$ cat config.mk
export PLATFORM = ihp-sg13g2
export DESIGN_NAME = pin_uart_rx
export DESIGN_NICKNAME = d
export VERILOG_FILES = /design/src/rtl/pin_uart_rx_pkg.sv /design/src/rtl/pin_uart_rx_frame.sv /design/src/rtl/pin_uart_rx.sv
export SDC_FILE = /design/constraint.sdc
export NUM_CORES = 1
export LEC_CHECK = 0
export BUFFER_PORTS_ARGS = -buffer_cell sg13g2_buf_2
export CAP_MARGIN = 40
export CORE_MARGIN = 20
export CORE_UTILIZATION = 25
export CTS_CLUSTER_SIZE = 7
export DETAILED_ROUTE_END_ITERATION = 10
export PLACE_DENSITY = 0.45
export SYNTH_ARGS = -nofsm -noshare
export SYNTH_HDL_FRONTEND = slang
export SYNTH_HIERARCHICAL = 1
export SYNTH_SLANG_ARGS = --single-unit
$ cat constraint.sdc
create_clock -name clk -period 1.39 [get_ports clk]
set_input_delay 0.2085 -clock clk [delete_from_list [all_inputs] [get_ports clk]]
set_output_delay 0.2085 -clock clk [all_outputs]
set_load 0.01 [all_outputs]
$ cat src/rtl/pin_uart_rx_pkg.sv
// Shared types and constants for the pin-name UART receiver.
package pin_uart_pkg;

  typedef enum logic [2:0] {
    ST_WAIT_HIGH,
    ST_IDLE,
    ST_START,
    ST_DATA,
    ST_STOP
  } rx_state_e;

  localparam logic [7:0] SPACE_CHAR   = 8'h20;
  localparam int         NAME_CHARS   = 4;
  localparam int         MIN_BIT_CLKS = 4;

  // Character counter step: saturates one past a full name so that any
  // overlong name is remembered as "too long" until the next space.
  function automatic logic [2:0] char_cnt_next(input logic [2:0] cnt);
    if (cnt >= 3'(NAME_CHARS + 1)) begin
      return 3'(NAME_CHARS + 1);
    end
    return cnt + 3'd1;
  endfunction

endpackage

$ cat src/rtl/pin_uart_rx_frame.sv
// UART 8N1 frame receiver: optional input synchronizer, start/data/stop
// bit sampling at mid-bit, byte output and framing error pulses.
// Define PIN_UART_RX_SYNC_EN to pass rxd through a 2-flop synchronizer
// (adds 2 cycles of latency); otherwise rxd must already be synchronous.
module pin_uart_rx_frame
  import pin_uart_pkg::*;
#(
  parameter int BIT_CLKS = 16
) (
  input  logic       clk,
  input  logic       rst,
  input  logic       rxd,
  output logic [7:0] byte_data,
  output logic       byte_valid,
  output logic       frame_err,
  output logic       busy
);

  // Bit periods below the minimum cannot place a mid-bit sample, so clamp.
  localparam int CLKS = (BIT_CLKS < MIN_BIT_CLKS) ? MIN_BIT_CLKS : BIT_CLKS;
  localparam int CW   = $clog2(CLKS);
  localparam logic [CW-1:0] HALF_LOAD = CW'(CLKS / 2 - 1);
  localparam logic [CW-1:0] FULL_LOAD = CW'(CLKS - 1);

  logic rxd_s;

`ifdef PIN_UART_RX_SYNC_EN
  logic sync1_q;
  logic sync2_q;

  // Two-flop synchronizer, reset to the idle-high line level.
  always_ff @(posedge clk) begin
    if (rst) begin
      sync1_q <= 1'b1;
      sync2_q <= 1'b1;
    end else begin
      sync1_q <= rxd;
      sync2_q <= sync1_q;
    end
  end

  assign rxd_s = sync2_q;
`else
  assign rxd_s = rxd;
`endif

  rx_state_e      state_q;
  logic [CW-1:0]  cnt_q;
  logic [3:0]     bit_idx_q;
  logic [7:0]     shreg_q;
  logic [7:0]     byte_data_q;
  logic           byte_valid_q;
  logic           frame_err_q;

  // Frame FSM: the counter counts down to the next mid-bit sample point.
  always_ff @(posedge clk) begin
    if (rst) begin
      state_q      <= ST_WAIT_HIGH;
      cnt_q        <= '0;
      bit_idx_q    <= 4'd0;
      shreg_q      <= 8'h00;
      byte_data_q  <= 8'h00;
      byte_valid_q <= 1'b0;
      frame_err_q  <= 1'b0;
    end else begin
      byte_valid_q <= 1'b0;
      frame_err_q  <= 1'b0;
      case (state_q)
        ST_WAIT_HIGH: begin
          if (rxd_s) begin
            state_q <= ST_IDLE;
          end
        end
        ST_IDLE: begin
          if (!rxd_s) begin
            state_q <= ST_START;
            cnt_q   <= HALF_LOAD;
          end
        end
        ST_START: begin
          if (cnt_q == '0) begin
            if (rxd_s) begin
              state_q <= ST_IDLE;
            end else begin
              state_q   <= ST_DATA;
              cnt_q     <= FULL_LOAD;
              bit_idx_q <= 4'd0;
            end
          end else begin
            cnt_q <= cnt_q - CW'(1);
          end
        end
        ST_DATA: begin
          if (cnt_q == '0) begin
            shreg_q <= {rxd_s, shreg_q[7:1]};
            cnt_q   <= FULL_LOAD;
            if (bit_idx_q == 4'd7) begin
              state_q <= ST_STOP;
            end else begin
              bit_idx_q <= bit_idx_q + 4'd1;
            end
          end else begin
            cnt_q <= cnt_q - CW'(1);
          end
        end
        ST_STOP: begin
          if (cnt_q == '0) begin
            if (rxd_s) begin
              byte_data_q  <= shreg_q;
              byte_valid_q <= 1'b1;
              state_q      <= ST_IDLE;
            end else begin
              frame_err_q <= 1'b1;
              state_q     <= ST_WAIT_HIGH;
            end
          end else begin
            cnt_q <= cnt_q - CW'(1);
          end
        end
        default: state_q <= ST_WAIT_HIGH;
      endcase
    end
  end

  assign byte_data  = byte_data_q;
  assign byte_valid = byte_valid_q;
  assign frame_err  = frame_err_q;
  assign busy       = (state_q != ST_IDLE);

endmodule

$ cat src/rtl/pin_uart_rx.sv
// Pin-name beacon receiver: decodes UART bytes and assembles
// space-terminated 4-character pin names.
// Define PIN_UART_RX_SYNC_EN to synchronize rxd inside the frame receiver.
module pin_uart_rx
  import pin_uart_pkg::*;
#(
  parameter int BIT_CLKS = 16
) (
  input  logic        clk,
  input  logic        rst,
  input  logic        rxd,
  output logic [7:0]  byte_data,
  output logic        byte_valid,
  output logic        frame_err,
  output logic [31:0] name,
  output logic        name_valid,
  output logic        name_err,
  output logic        busy
);

  pin_uart_rx_frame #(
    .BIT_CLKS (BIT_CLKS)
  ) u_frame (
    .clk        (clk),
    .rst        (rst),
    .rxd        (rxd),
    .byte_data  (byte_data),
    .byte_valid (byte_valid),
    .frame_err  (frame_err),
    .busy       (busy)
  );

  logic [31:0] shift_name_q, shift_name_d;
  logic [31:0] name_q, name_d;
  logic [2:0]  char_cnt_q, char_cnt_d;
  logic        publish;
  logic        reject;

  // Name assembly; publish/reject coincide with the terminating space byte.
  always_comb begin
    shift_name_d = shift_name_q;
    name_d       = name_q;
    char_cnt_d   = char_cnt_q;
    publish      = 1'b0;
    reject       = 1'b0;
    if (byte_valid) begin
      if (byte_data != SPACE_CHAR) begin
        shift_name_d = {shift_name_q[23:0], byte_data};
        char_cnt_d   = char_cnt_next(char_cnt_q);
      end else begin
        if (char_cnt_q == 3'(NAME_CHARS)) begin
          publish = 1'b1;
          name_d  = shift_name_q;
        end else begin
          reject = 1'b1;
        end
        char_cnt_d = 3'd0;
      end
    end else if (frame_err) begin
      char_cnt_d = 3'd0;
    end
  end

  // Name registers.
  always_ff @(posedge clk) begin
    if (rst) begin
      shift_name_q <= 32'h0;
      name_q       <= 32'h0;
      char_cnt_q   <= 3'd0;
    end else begin
      shift_name_q <= shift_name_d;
      name_q       <= name_d;
      char_cnt_q   <= char_cnt_d;
    end
  end

  assign name       = publish ? shift_name_q : name_q;
  assign name_valid = publish;
  assign name_err   = reject;

endmodule

==> impl_metrics.tcl, run 1 <==
set metrics [dict create \
    syn_inst 448 \
    hold_path_depth 3 \
    placed_area_um2 10100 \
    slew_viol_final 0 \
    fanout_violations 1 \
    nWellTaps 0 \
    hold_ws_ns 0.141 \
    grt_pass1_vias 3739 \
    avgRoutedWirePerCell_um 24.2 \
    place_hpwl_um 12300 \
    grt_pass1_wl_um 24700 \
    status "complete, but fails checks" \
    whs_endpoint "u_frame/shreg_q[7]$_SDFFE_PP0P_" \
    dieHeight_um 227 \
    relSlewSlack_pct 86.2 \
    num_io_pins 48 \
    synth-seq-cells 96 \
    numCtsBuffers 17 \
    tns_ns -5.85 \
    start_util_pct 25.8 \
    worstPathArrival_ns 1.40 \
    viasPerCell 5.25 \
    start_kind "flip-flop" \
    drive_gt1_share_pct 15.4 \
    yosysWarnings 4 \
    fin_worst_skew_ns 0.00288 \
    hold_path_class "in2reg" \
    grt.total_usage_pct 4.27 \
    worstMarginPinSlew_ns 0.345 \
    hold_buffers 0 \
    power_density_nw_per_um2 583 \
    power_frac_comb_pct 2.8 \
    hold_viol 0 \
    die_width_um 227 \
    worstReg2RegEnd "u_frame/cnt_q[3]$_SDFFE_PP0P_" \
    ctsRootBufferMaster "buf_8" \
    syn_to_final_growth_pct 27.4 \
    clkTransAtPathRegs_ns 0.03 \
    rsz0062_at_grt "yes" \
    ys_types 30 \
    cts_max_level 4 \
    leakage_nw 1470 \
    intPower_mw 5.55 \
    drt_first_pass_iters 4 \
    clock_sinks 96 \
    switching_power_mw 0.959 \
    n_antenna_cell 0 \
    synth_area_per_cell_um2 19.5 \
    syn_area_um2 8750 \
    nNetsFinal 653 \
    gp_congestion 0.487 \
    finish.utilization_pct 32.9 \
    setup_ws_ns -0.218 \
    clk_latency_ns 0.30 \
    antenna_found_initial 0 \
    violations "fanout limit, setup timing" \
    num_vias 3405 \
    core.rowCount 48 \
    routed_wl_um 15700 \
    switching_share_pct 14.7 \
    cts.path.max_buffers 2 \
    p_clk_share_pct 39.1 \
    coreArea_um2 33900 \
    fin_crit_ns 1.61 \
    setup_viol_count_final 33 \
    worstHoldStart "rxd" \
    reg2reg_from "u_frame/cnt_q[0]$_SDFFE_PP0P_" \
    cts_tree "done" \
    port_buffers 47 \
    required_ns 1.18 \
    seq_power_share_pct 58.1 \
    post-route-period-util_pct 116 \
    maxCapViolations 0 \
    reg2reg_depth 4 \
    clock.fmax_mhz 622 \
    fill_cells 2239 \
    r2r_setup_slack_ns 0.13 \
    die_area_um2 51600 \
    cp-end-kind "primary output" \
    overflow 0 \
    final_area_um2 11200 \
    drt_iter0_drc 101 \
    grt_max_degree 17 \
    drc 0 \
    peakVddDrop_v 0.0291 \
    criticalPathCategory "reg2out" \
    synth-seq-area-share_pct 53.7 \
    cp_max_fo 8 \
    ant_nets 0 \
]
[timing repair]
item,in CTS,in global routing
cloned,0,0
setup buffers,7,5
pin swaps,3,4
endpoints found under the setup margin,34,37
resized for setup,18,12
[cell usage after synthesis]
library cell / instances / share of area [%]
nand3b_1: 2 / 0.29
nor4_1: 5 / 0.62
mux2_1: 95 / 20
buf_2: 7 / 0.73
nand4_1: 3 / 0.37
a221oi_1: 3 / 0.50
or4_1: 1 / 0.17
and4_1: 1 / 0.17
buf_4: 6 / 1.0
o21ai_1: 5 / 0.52
buf_1: 15 / 1.2
or3_1: 2 / 0.29
nor2_1: 11 / 0.91
nor2b_1: 79 / 8.2
nand2b_1: 9 / 0.93
nor3_1: 11 / 1.1
inv_1: 6 / 0.37
or2_1: 5 / 0.52
a21oi_1: 25 / 2.6
a22oi_1: 1 / 0.12
nand3_1: 4 / 0.41
and2_1: 4 / 0.41
nand2_1: 42 / 3.5
or4_2: 1 / 0.19
a21o_1: 3 / 0.44
tiehi: 2 / 0.17
xnor2_1: 1 / 0.17
dfrbpq_1: 96 / 54
nor2_2: 1 / 0.12
nor4_2: 2 / 0.50
[cell type report]
type,count,area (um^2),area share (%)
inverters,6,32.7,0.293
repair buffers,117,1200,10.7
flip-flops and latches,96,4710,42.2
clock buffers,17,749,6.72
multi-input cells,316,3770,33.8
tie cells,96,697,6.25
[cells in the final DEF, fill, tap and decap left out, drive strengths merged, types with 3 or more instances in the layout]
cell type,count
nor4,7
inv,6
buf,134
a21oi,25
nor2,12
dfrbpq,96
nand4,3
nor3,11
and2,4
mux2,95
nor2b,79
a221oi,3
tiehi,96
nand3,4
nand2b,9
or2,5
a21o,3
nand2,42
o21ai,5
[power groups by stage]
stage	logic, mW	registers [mW]	clock network, mW
finish	0.182	3.78	2.54
floorplan	0.129	3.81	0
global route	0.207	3.78	2.71
global placement	0.176	3.82	0
detailed placement	0.179	3.82	0
CTS	0.180	3.78	2.61
[through the flow]
| step | setup WS [ns] | total power, mW | cells |
|---|---|---|---|
| floorplan | 0.144 | 3.94 | 542 |
| global placement | 0.0373 | 3.99 | 621 |
| detailed placement | 0.0272 | 4.00 | 621 |
| CTS | -0.278 | 6.57 | 645 |
| global route | -0.325 | 6.69 | 648 |
| finish | -0.218 | 6.51 | 648 |
[sequential cells by signal, summed over array words and instances, names as in the netlist]
| signal | cells |
|---|---|
| char_cnt_q | 3 |
| name_q | 32 |
| shift_name_q | 32 |
| u_frame/bit_idx_q | 4 |
| u_frame/byte_data | 8 |
| u_frame/byte_valid | 1 |
| u_frame/cnt_q | 4 |
| u_frame/frame_err | 1 |
| u_frame/shreg_q | 8 |
| u_frame/state_q | 3 |
[logic make-up after synthesis]
group | share of synthesized area (%)
other cells | 0.166
simple gates | 18.7
mux | 19.7
buf+inv | 3.34
xor+xnor | 0.166
flops | 53.7
compound gates | 4.17
[worst max path at each step]
stage	startpoint	end	slack, ns
4_1_cts	u_frame/byte_data[3]$_SDFFE_PP0P_	name[2]	-0.28
6_report	u_frame/byte_data[4]$_SDFFE_PP0P_	name[23]	-0.22
3_3_place_gp	u_frame/byte_data[4]$_SDFFE_PP0P_	name[27]	0.04
5_1_grt	u_frame/byte_data[4]$_SDFFE_PP0P_	name[12]	-0.33
3_5_place_dp	u_frame/byte_data[1]$_SDFFE_PP0P_	name[29]	0.03
2_1_floorplan	u_frame/byte_data[4]$_SDFFE_PP0P_	name[10]	0.14
[metal layers]
metal   share of wire, %  GRT usage (%)  vias to the layer above  routed length (um)
Metal1                 -              -                     1921                   -
Metal5                 0              0                        -                   0
Metal3                46           7.35                       17                7240
Metal2                53           9.98                     1467                8400
Metal4              0.42              0                        0                  66
[critical path, stage by stage, from the launching register on]
cell and delay, ns:
dfrbpq_2 0.18, nor4_2 0.15, and2_1 0.11, nand4_1 0.10, buf_2 0.12, buf_4 0.10
buf_8 0.10, mux2_1 0.15, buf_2 0.10
Power figures use the tool's default switching activity.
==> inputs of run 2 (changes only) <==
--- a/config.mk
+++ b/config.mk
@@ -8,10 +8,12 @@
 export BUFFER_PORTS_ARGS = -buffer_cell sg13g2_buf_2
 export CAP_MARGIN = 40
 export CORE_MARGIN = 20
-export CORE_UTILIZATION = 25
+export CORE_UTILIZATION = 30
 export CTS_CLUSTER_SIZE = 7
 export DETAILED_ROUTE_END_ITERATION = 10
-export PLACE_DENSITY = 0.45
+export GPL_ROUTABILITY_DRIVEN = 0
+export GPL_TIMING_DRIVEN = 0
+export PLACE_DENSITY = 0.51
 export SYNTH_ARGS = -nofsm -noshare
 export SYNTH_HDL_FRONTEND = slang
 export SYNTH_HIERARCHICAL = 1
==> run 2 against run 1 <==
The run still ends with fanout limit, setup timing unresolved. Wire length grew 8.8%. Highest routed layer unchanged. Power is essentially flat. Sequential share of layout area is 0.47 points lower. Fmax fell by 9.0%. Critical path type unchanged. Worst setup slack lost 0.16 ns. Sequential power is essentially flat. Critical endpoint is now name[5]. Critical path depth is 1 higher.
==> impl_metrics.tcl, run 2 (synthesis gave the netlist of run 1 again) <==
set metrics [dict create \
    drive_gt1_share_pct 16.0 \
    clkTransAtPathRegs_ns 0.03 \
    nNetsFinal 649 \
    drc 0 \
    final_common_cell "tiehi" \
    fill_cells 1759 \
    cts_tree "done" \
    final_area_um2 11300 \
    fin_crit_ns 1.77 \
    port_buffers 46 \
    hold_viol 0 \
    maxCapViolations 0 \
    leakage_nw 1130 \
    start_util_pct 30.9 \
    fin_cells 644 \
    dieHeight_um 211 \
    overflow 0 \
    cts.path.max_buffers 2 \
    ctsRootBufferMaster "buf_8" \
    clock_sinks 96 \
    clock.fmax_mhz 566 \
    numCtsBuffers 17 \
    dp.cells 614 \
    violations "fanout limit, setup timing" \
    setup_viol_count_final 33 \
    coreArea_um2 28300 \
    peakVddDrop_v 0.00705 \
    setup_ws_ns -0.376 \
    viasPerCell 5.46 \
    criticalPathCategory "reg2out" \
    finish.utilization_pct 39.9 \
    required_ns 1.18 \
    relSlewSlack_pct 87.1 \
    regArea_um2 4710 \
    grt_max_degree 17 \
    worstPathArrival_ns 1.56 \
    fin_worst_skew_ns 0.00315 \
    avgRoutedWirePerCell_um 26.5 \
    routed_wl_um 17100 \
    clk_latency_ns 0.30 \
    drt_iter0_drc 122 \
    grt_pass1_vias 3800 \
    grt_pass1_wl_um 26600 \
    core.rowCount 44 \
    slew_viol_final 0 \
    die_area_um2 44400 \
    status "complete, but fails checks" \
    drt_first_pass_iters 4 \
    placed_area_um2 10000 \
    n_antenna_cell 0 \
    die_width_um 211 \
    num_io_pins 48 \
    grt.total_usage_pct 5.38 \
    power_density_nw_per_um2 576 \
    fanout_violations 1 \
    place_ws_ns -0.549 \
    start_kind "flip-flop" \
    hold_path_class "in2reg" \
    ant_nets 0 \
    layout_common_cells "tiehi (96), mux2_1 (95), dfrbpq_1 (90), nor2b_1 (79), buf_2 (50)" \
    worstMarginPinSlew_ns 0.324 \
    rsz0062_at_grt "yes" \
    place_hpwl_um 13300 \
    nWellTaps 0 \
    antenna_found_initial 0 \
    syn_to_final_growth_pct 29.1 \
    multiInputGateArea_um2 3770 \
    cp_max_fo 8 \
    reg_top3 "name_q x32, shift_name_q x32" \
    cts_max_level 4 \
    num_vias 3517 \
    post-route-period-util_pct 127 \
    cp-end-kind "primary output" \
]
[run 2: changes by cell type in the layout (fill, tap and decap cells not counted), moves of 2 or more]
cell      before  now
mux2_2         2    0
mux2_1        93   95
buf_16        17   23
dfrbpq_1      94   90
dfrbpq_2       2    6
buf_2         55   50
buf_8         12    7
buf_4          4    8
buf_1         46   42
[run 2: cell type report]
cell class	instances	share of cell area [%]
plain buffers	27	2.86
tie cells	96	6.17
multi-input cells	316	33.3
inverters	6	0.305
repair buffers	86	8.95
flip-flops and latches	96	41.7
clock buffers	17	6.63
[run 2: worst max-delay path, cell delays in order (launching register included)]
cell and delay (ns):
dfrbpq_2 0.19, nor4_2 0.16, and2_1 0.11, nand4_1 0.16, buf_2 0.14, buf_8 0.09, buf_16 0.08, buf_16 0.08
mux2_1 0.16, buf_2 0.10
[run 2: path summary, 6_finish.rpt]
check / end / slack (ns) / depth (start not counted) / startpoint
worst max-delay path: name[5] / -0.38 / 9 / u_frame/byte_data[0]$_SDFFE_PP0P_
worst min-delay path: u_frame/shreg_q[7]$_SDFFE_PP0P_ / 0.11 / 3 / rxd
worst max register to register: shift_name_q[28]$_SDFFE_PP0P_ / 0.06 / 9 / u_frame/byte_data[0]$_SDFFE_PP0P_
worst min register to register: u_frame/bit_idx_q[3]$_SDFFE_PP0P_ / 0.28 / 2 / u_frame/bit_idx_q[3]$_SDFFE_PP0P_
[run 2: power by group]
| part | internal [mW] | switching (mW) |
|---|---|---|
| Sequential | 3.76 | 0.0176 |
| Clock | 1.72 | 0.819 |
| Combinational | 0.0574 | 0.129 |
| Total | 5.54 | 0.965 |
[run 2: routing by layer]
metal / GRT usage, % / routed length, um / part of all wire, %
Metal5: 0 / 0 / 0
Metal4: 0 / 176 / 1.0
Metal3: 8.53 / 7460 / 44
Metal2: 13.5 / 9450 / 55
[run 2: repair_timing]
item,in CTS,in global routing
endpoints found under the hold margin,0,0
resized for setup,41,19
pin swaps,4,3
setup buffers,19,20
hold buffers,0,0
setup endpoints to repair,80,76
[run 2: metrics by stage]
| step | total power [mW] | hold WS, ns | TNS (ns) |
|---|---|---|---|
| after floorplan | 3.94 | 0.252 | 0 |
| after global placement | 3.99 | 0.264 | -4.57 |
| after detailed placement | 4.00 | 0.275 | -20.89 |
| after CTS | 6.56 | 0.0937 | -13.29 |
| after global routing | 6.68 | 0.114 | -14.14 |
| final | 6.51 | 0.112 | -10.85 |
==> inputs of run 3 (changes only) <==
--- a/config.mk
+++ b/config.mk
@@ -7,6 +7,7 @@
 export LEC_CHECK = 0
 export BUFFER_PORTS_ARGS = -buffer_cell sg13g2_buf_2
 export CAP_MARGIN = 40
+export CORE_ASPECT_RATIO = 0.7
 export CORE_MARGIN = 20
 export CORE_UTILIZATION = 30
 export CTS_CLUSTER_SIZE = 7
@@ -14,6 +15,7 @@
 export GPL_ROUTABILITY_DRIVEN = 0
 export GPL_TIMING_DRIVEN = 0
 export PLACE_DENSITY = 0.51
+export SKIP_CTS_REPAIR_TIMING = 1
 export SYNTH_ARGS = -nofsm -noshare
 export SYNTH_HDL_FRONTEND = slang
 export SYNTH_HIERARCHICAL = 1
==> run 3 against run 2 <==
The run still ends with fanout limit, setup timing unresolved. Worst setup slack improved by 0.016 ns. Sequential share of layout area shrank 0.30 points. Final area rose by 0.76%. Utilization is 0.13 points higher. Register-to-register slack hardly changed. Cell count increased by 1.6%. Largest power group unchanged.
==> impl_metrics.tcl, run 3 (synthesis gave the netlist of run 1 again) <==
set metrics [dict create \
    hold_viol 0 \
    peakVddDrop_v 0.00681 \
    maxCapViolations 0 \
    core.rowCount 37 \
    grt_pass1_vias 3776 \
    required_ns 1.18 \
    power_density_nw_per_um2 574 \
    fin_worst_skew_ns 0.00532 \
    violations "fanout limit, setup timing" \
    wl_metal2_um 9180 \
    place_hpwl_um 13700 \
    avgRoutedWirePerCell_um 27.4 \
    reg2reg_from "u_frame/byte_data[3]$_SDFFE_PP0P_" \
    status "complete, but fails checks" \
    final_area_um2 11400 \
    rsz0062_at_grt "yes" \
    clkTransAtPathRegs_ns 0.03 \
    drc 0 \
    leakage_nw 1140 \
    die_area_um2 44700 \
    setup_viol_count_final 33 \
    cts.path.max_buffers 2 \
    nWellTaps 0 \
    num_vias 3484 \
    drive_gt1_share_pct 15.7 \
    viasPerCell 5.33 \
    syn_to_final_growth_pct 30.0 \
    cts_max_level 4 \
    drt_iter0_drc 163 \
    start_kind "flip-flop" \
    worstPathArrival_ns 1.54 \
    fin_crit_ns 1.75 \
    clock.fmax_mhz 572 \
    cp-end-kind "primary output" \
    slew_viol_final 0 \
    slowest_stage "dfrbpq_2" \
    crit_chain "nor4_2, and2_1, nand4_1, buf_2, buf_8, buf_16, buf_16, mux2_1, buf_2" \
    clk_latency_ns 0.30 \
    worstHoldStart "rxd" \
    layout_common_cells "tiehi (96), mux2_1 (95), dfrbpq_1 (89), nor2b_1 (79), buf_2 (54)" \
    port_buffers 46 \
    worstMarginPinSlew_ns 0.324 \
    clock_sinks 96 \
    grt_max_degree 17 \
    drt_first_pass_iters 4 \
    num_io_pins 48 \
    setup_ws_ns -0.359 \
    grt.total_usage_pct 5.53 \
    wl_metal3_um 8610 \
    top_layer_used "Metal4" \
    total_power_mw 6.53 \
    relSlewSlack_pct 87.1 \
    wl_metal4_um 113 \
    post-route-period-util_pct 126 \
    criticalPathCategory "reg2out" \
    antenna_found_initial 0 \
    placed_area_um2 10000 \
    start_util_pct 30.7 \
    dieHeight_um 183 \
    reg_top3 "name_q x32, shift_name_q x32" \
    die_width_um 244 \
    ant_nets 0 \
    fanout_violations 1 \
    nNetsFinal 659 \
    routed_wl_um 17900 \
    final_common_cell "tiehi" \
    hold_path_class "in2reg" \
    overflow 0 \
    coreArea_um2 28500 \
    cts_tree "done" \
    n_antenna_cell 0 \
    ctsRootBufferMaster "buf_8" \
    numCtsBuffers 17 \
    cp_max_fo 8 \
    crit_start "u_frame/byte_data[3]$_SDFFE_PP0P_" \
    grt_pass1_wl_um 27100 \
    critPathMaxStageDelay_ns 0.19 \
]
run 3: metrics by stage:
| step | util, % | instances | worst slack [ns] | setup TNS [ns] | hold WS (ns) |
|---|---|---|---|---|---|
| after global placement | 34.6 | 588 | -0.226 | -6.39 | 0.267 |
| final | 40.0 | 654 | -0.359 | -10.63 | 0.159 |
| after floorplan | - | 542 | 0.144 | 0 | 0.252 |
| after CTS | 37.9 | 631 | -0.938 | -38.81 | 0.122 |
| after global routing | 40.0 | 654 | -0.485 | -14.95 | 0.156 |
| after detailed placement | 35.3 | 614 | -0.584 | -26.34 | 0.270 |
run 3: layer usage:
metal   global-route usage, %  vias up
Metal1                      -     1919
Metal2                   12.5     1534
Metal3                   9.86       31
Metal4                      0        0
Metal5                      0        -
run 3: power breakdown:
part | internal, mW | switching [mW] | total [mW]
registers | 3.76 | 0.0185 | 3.78
clock network | 1.72 | 0.836 | 2.56
logic | 0.0579 | 0.129 | 0.187
total | 5.54 | 0.984 | 6.53
run 3: worst paths after layout:
kind	to	slack, ns	cells past startpoint
hold reg to reg	u_frame/bit_idx_q[3]$_SDFFE_PP0P_	0.28	2
setup / recovery	name[2]	-0.36	9
hold / removal	u_frame/shreg_q[7]$_SDFFE_PP0P_	0.16	3
setup reg to reg	name_q[9]$_SDFFE_PP0P_	0.07	9
run 3: cell type report:
class | instances | area, um^2
Sequential cell | 96 | 4720
Clock buffer | 17 | 749
Timing Repair Buffer | 95 | 1080
Buffer | 28 | 345
Multi-Input combinational cell | 316 | 3760
Tie cell | 96 | 697
Inverter | 6 | 32.7
Fill cell | 1752 | 17100
run 3: critical path, delay by kind of cell (launching register included):
family	cells	cell delay, ns
muxes	1	0.16
DFF	1	0.19
buffers and inverters	5	0.48
and+or+nand+nor	3	0.42
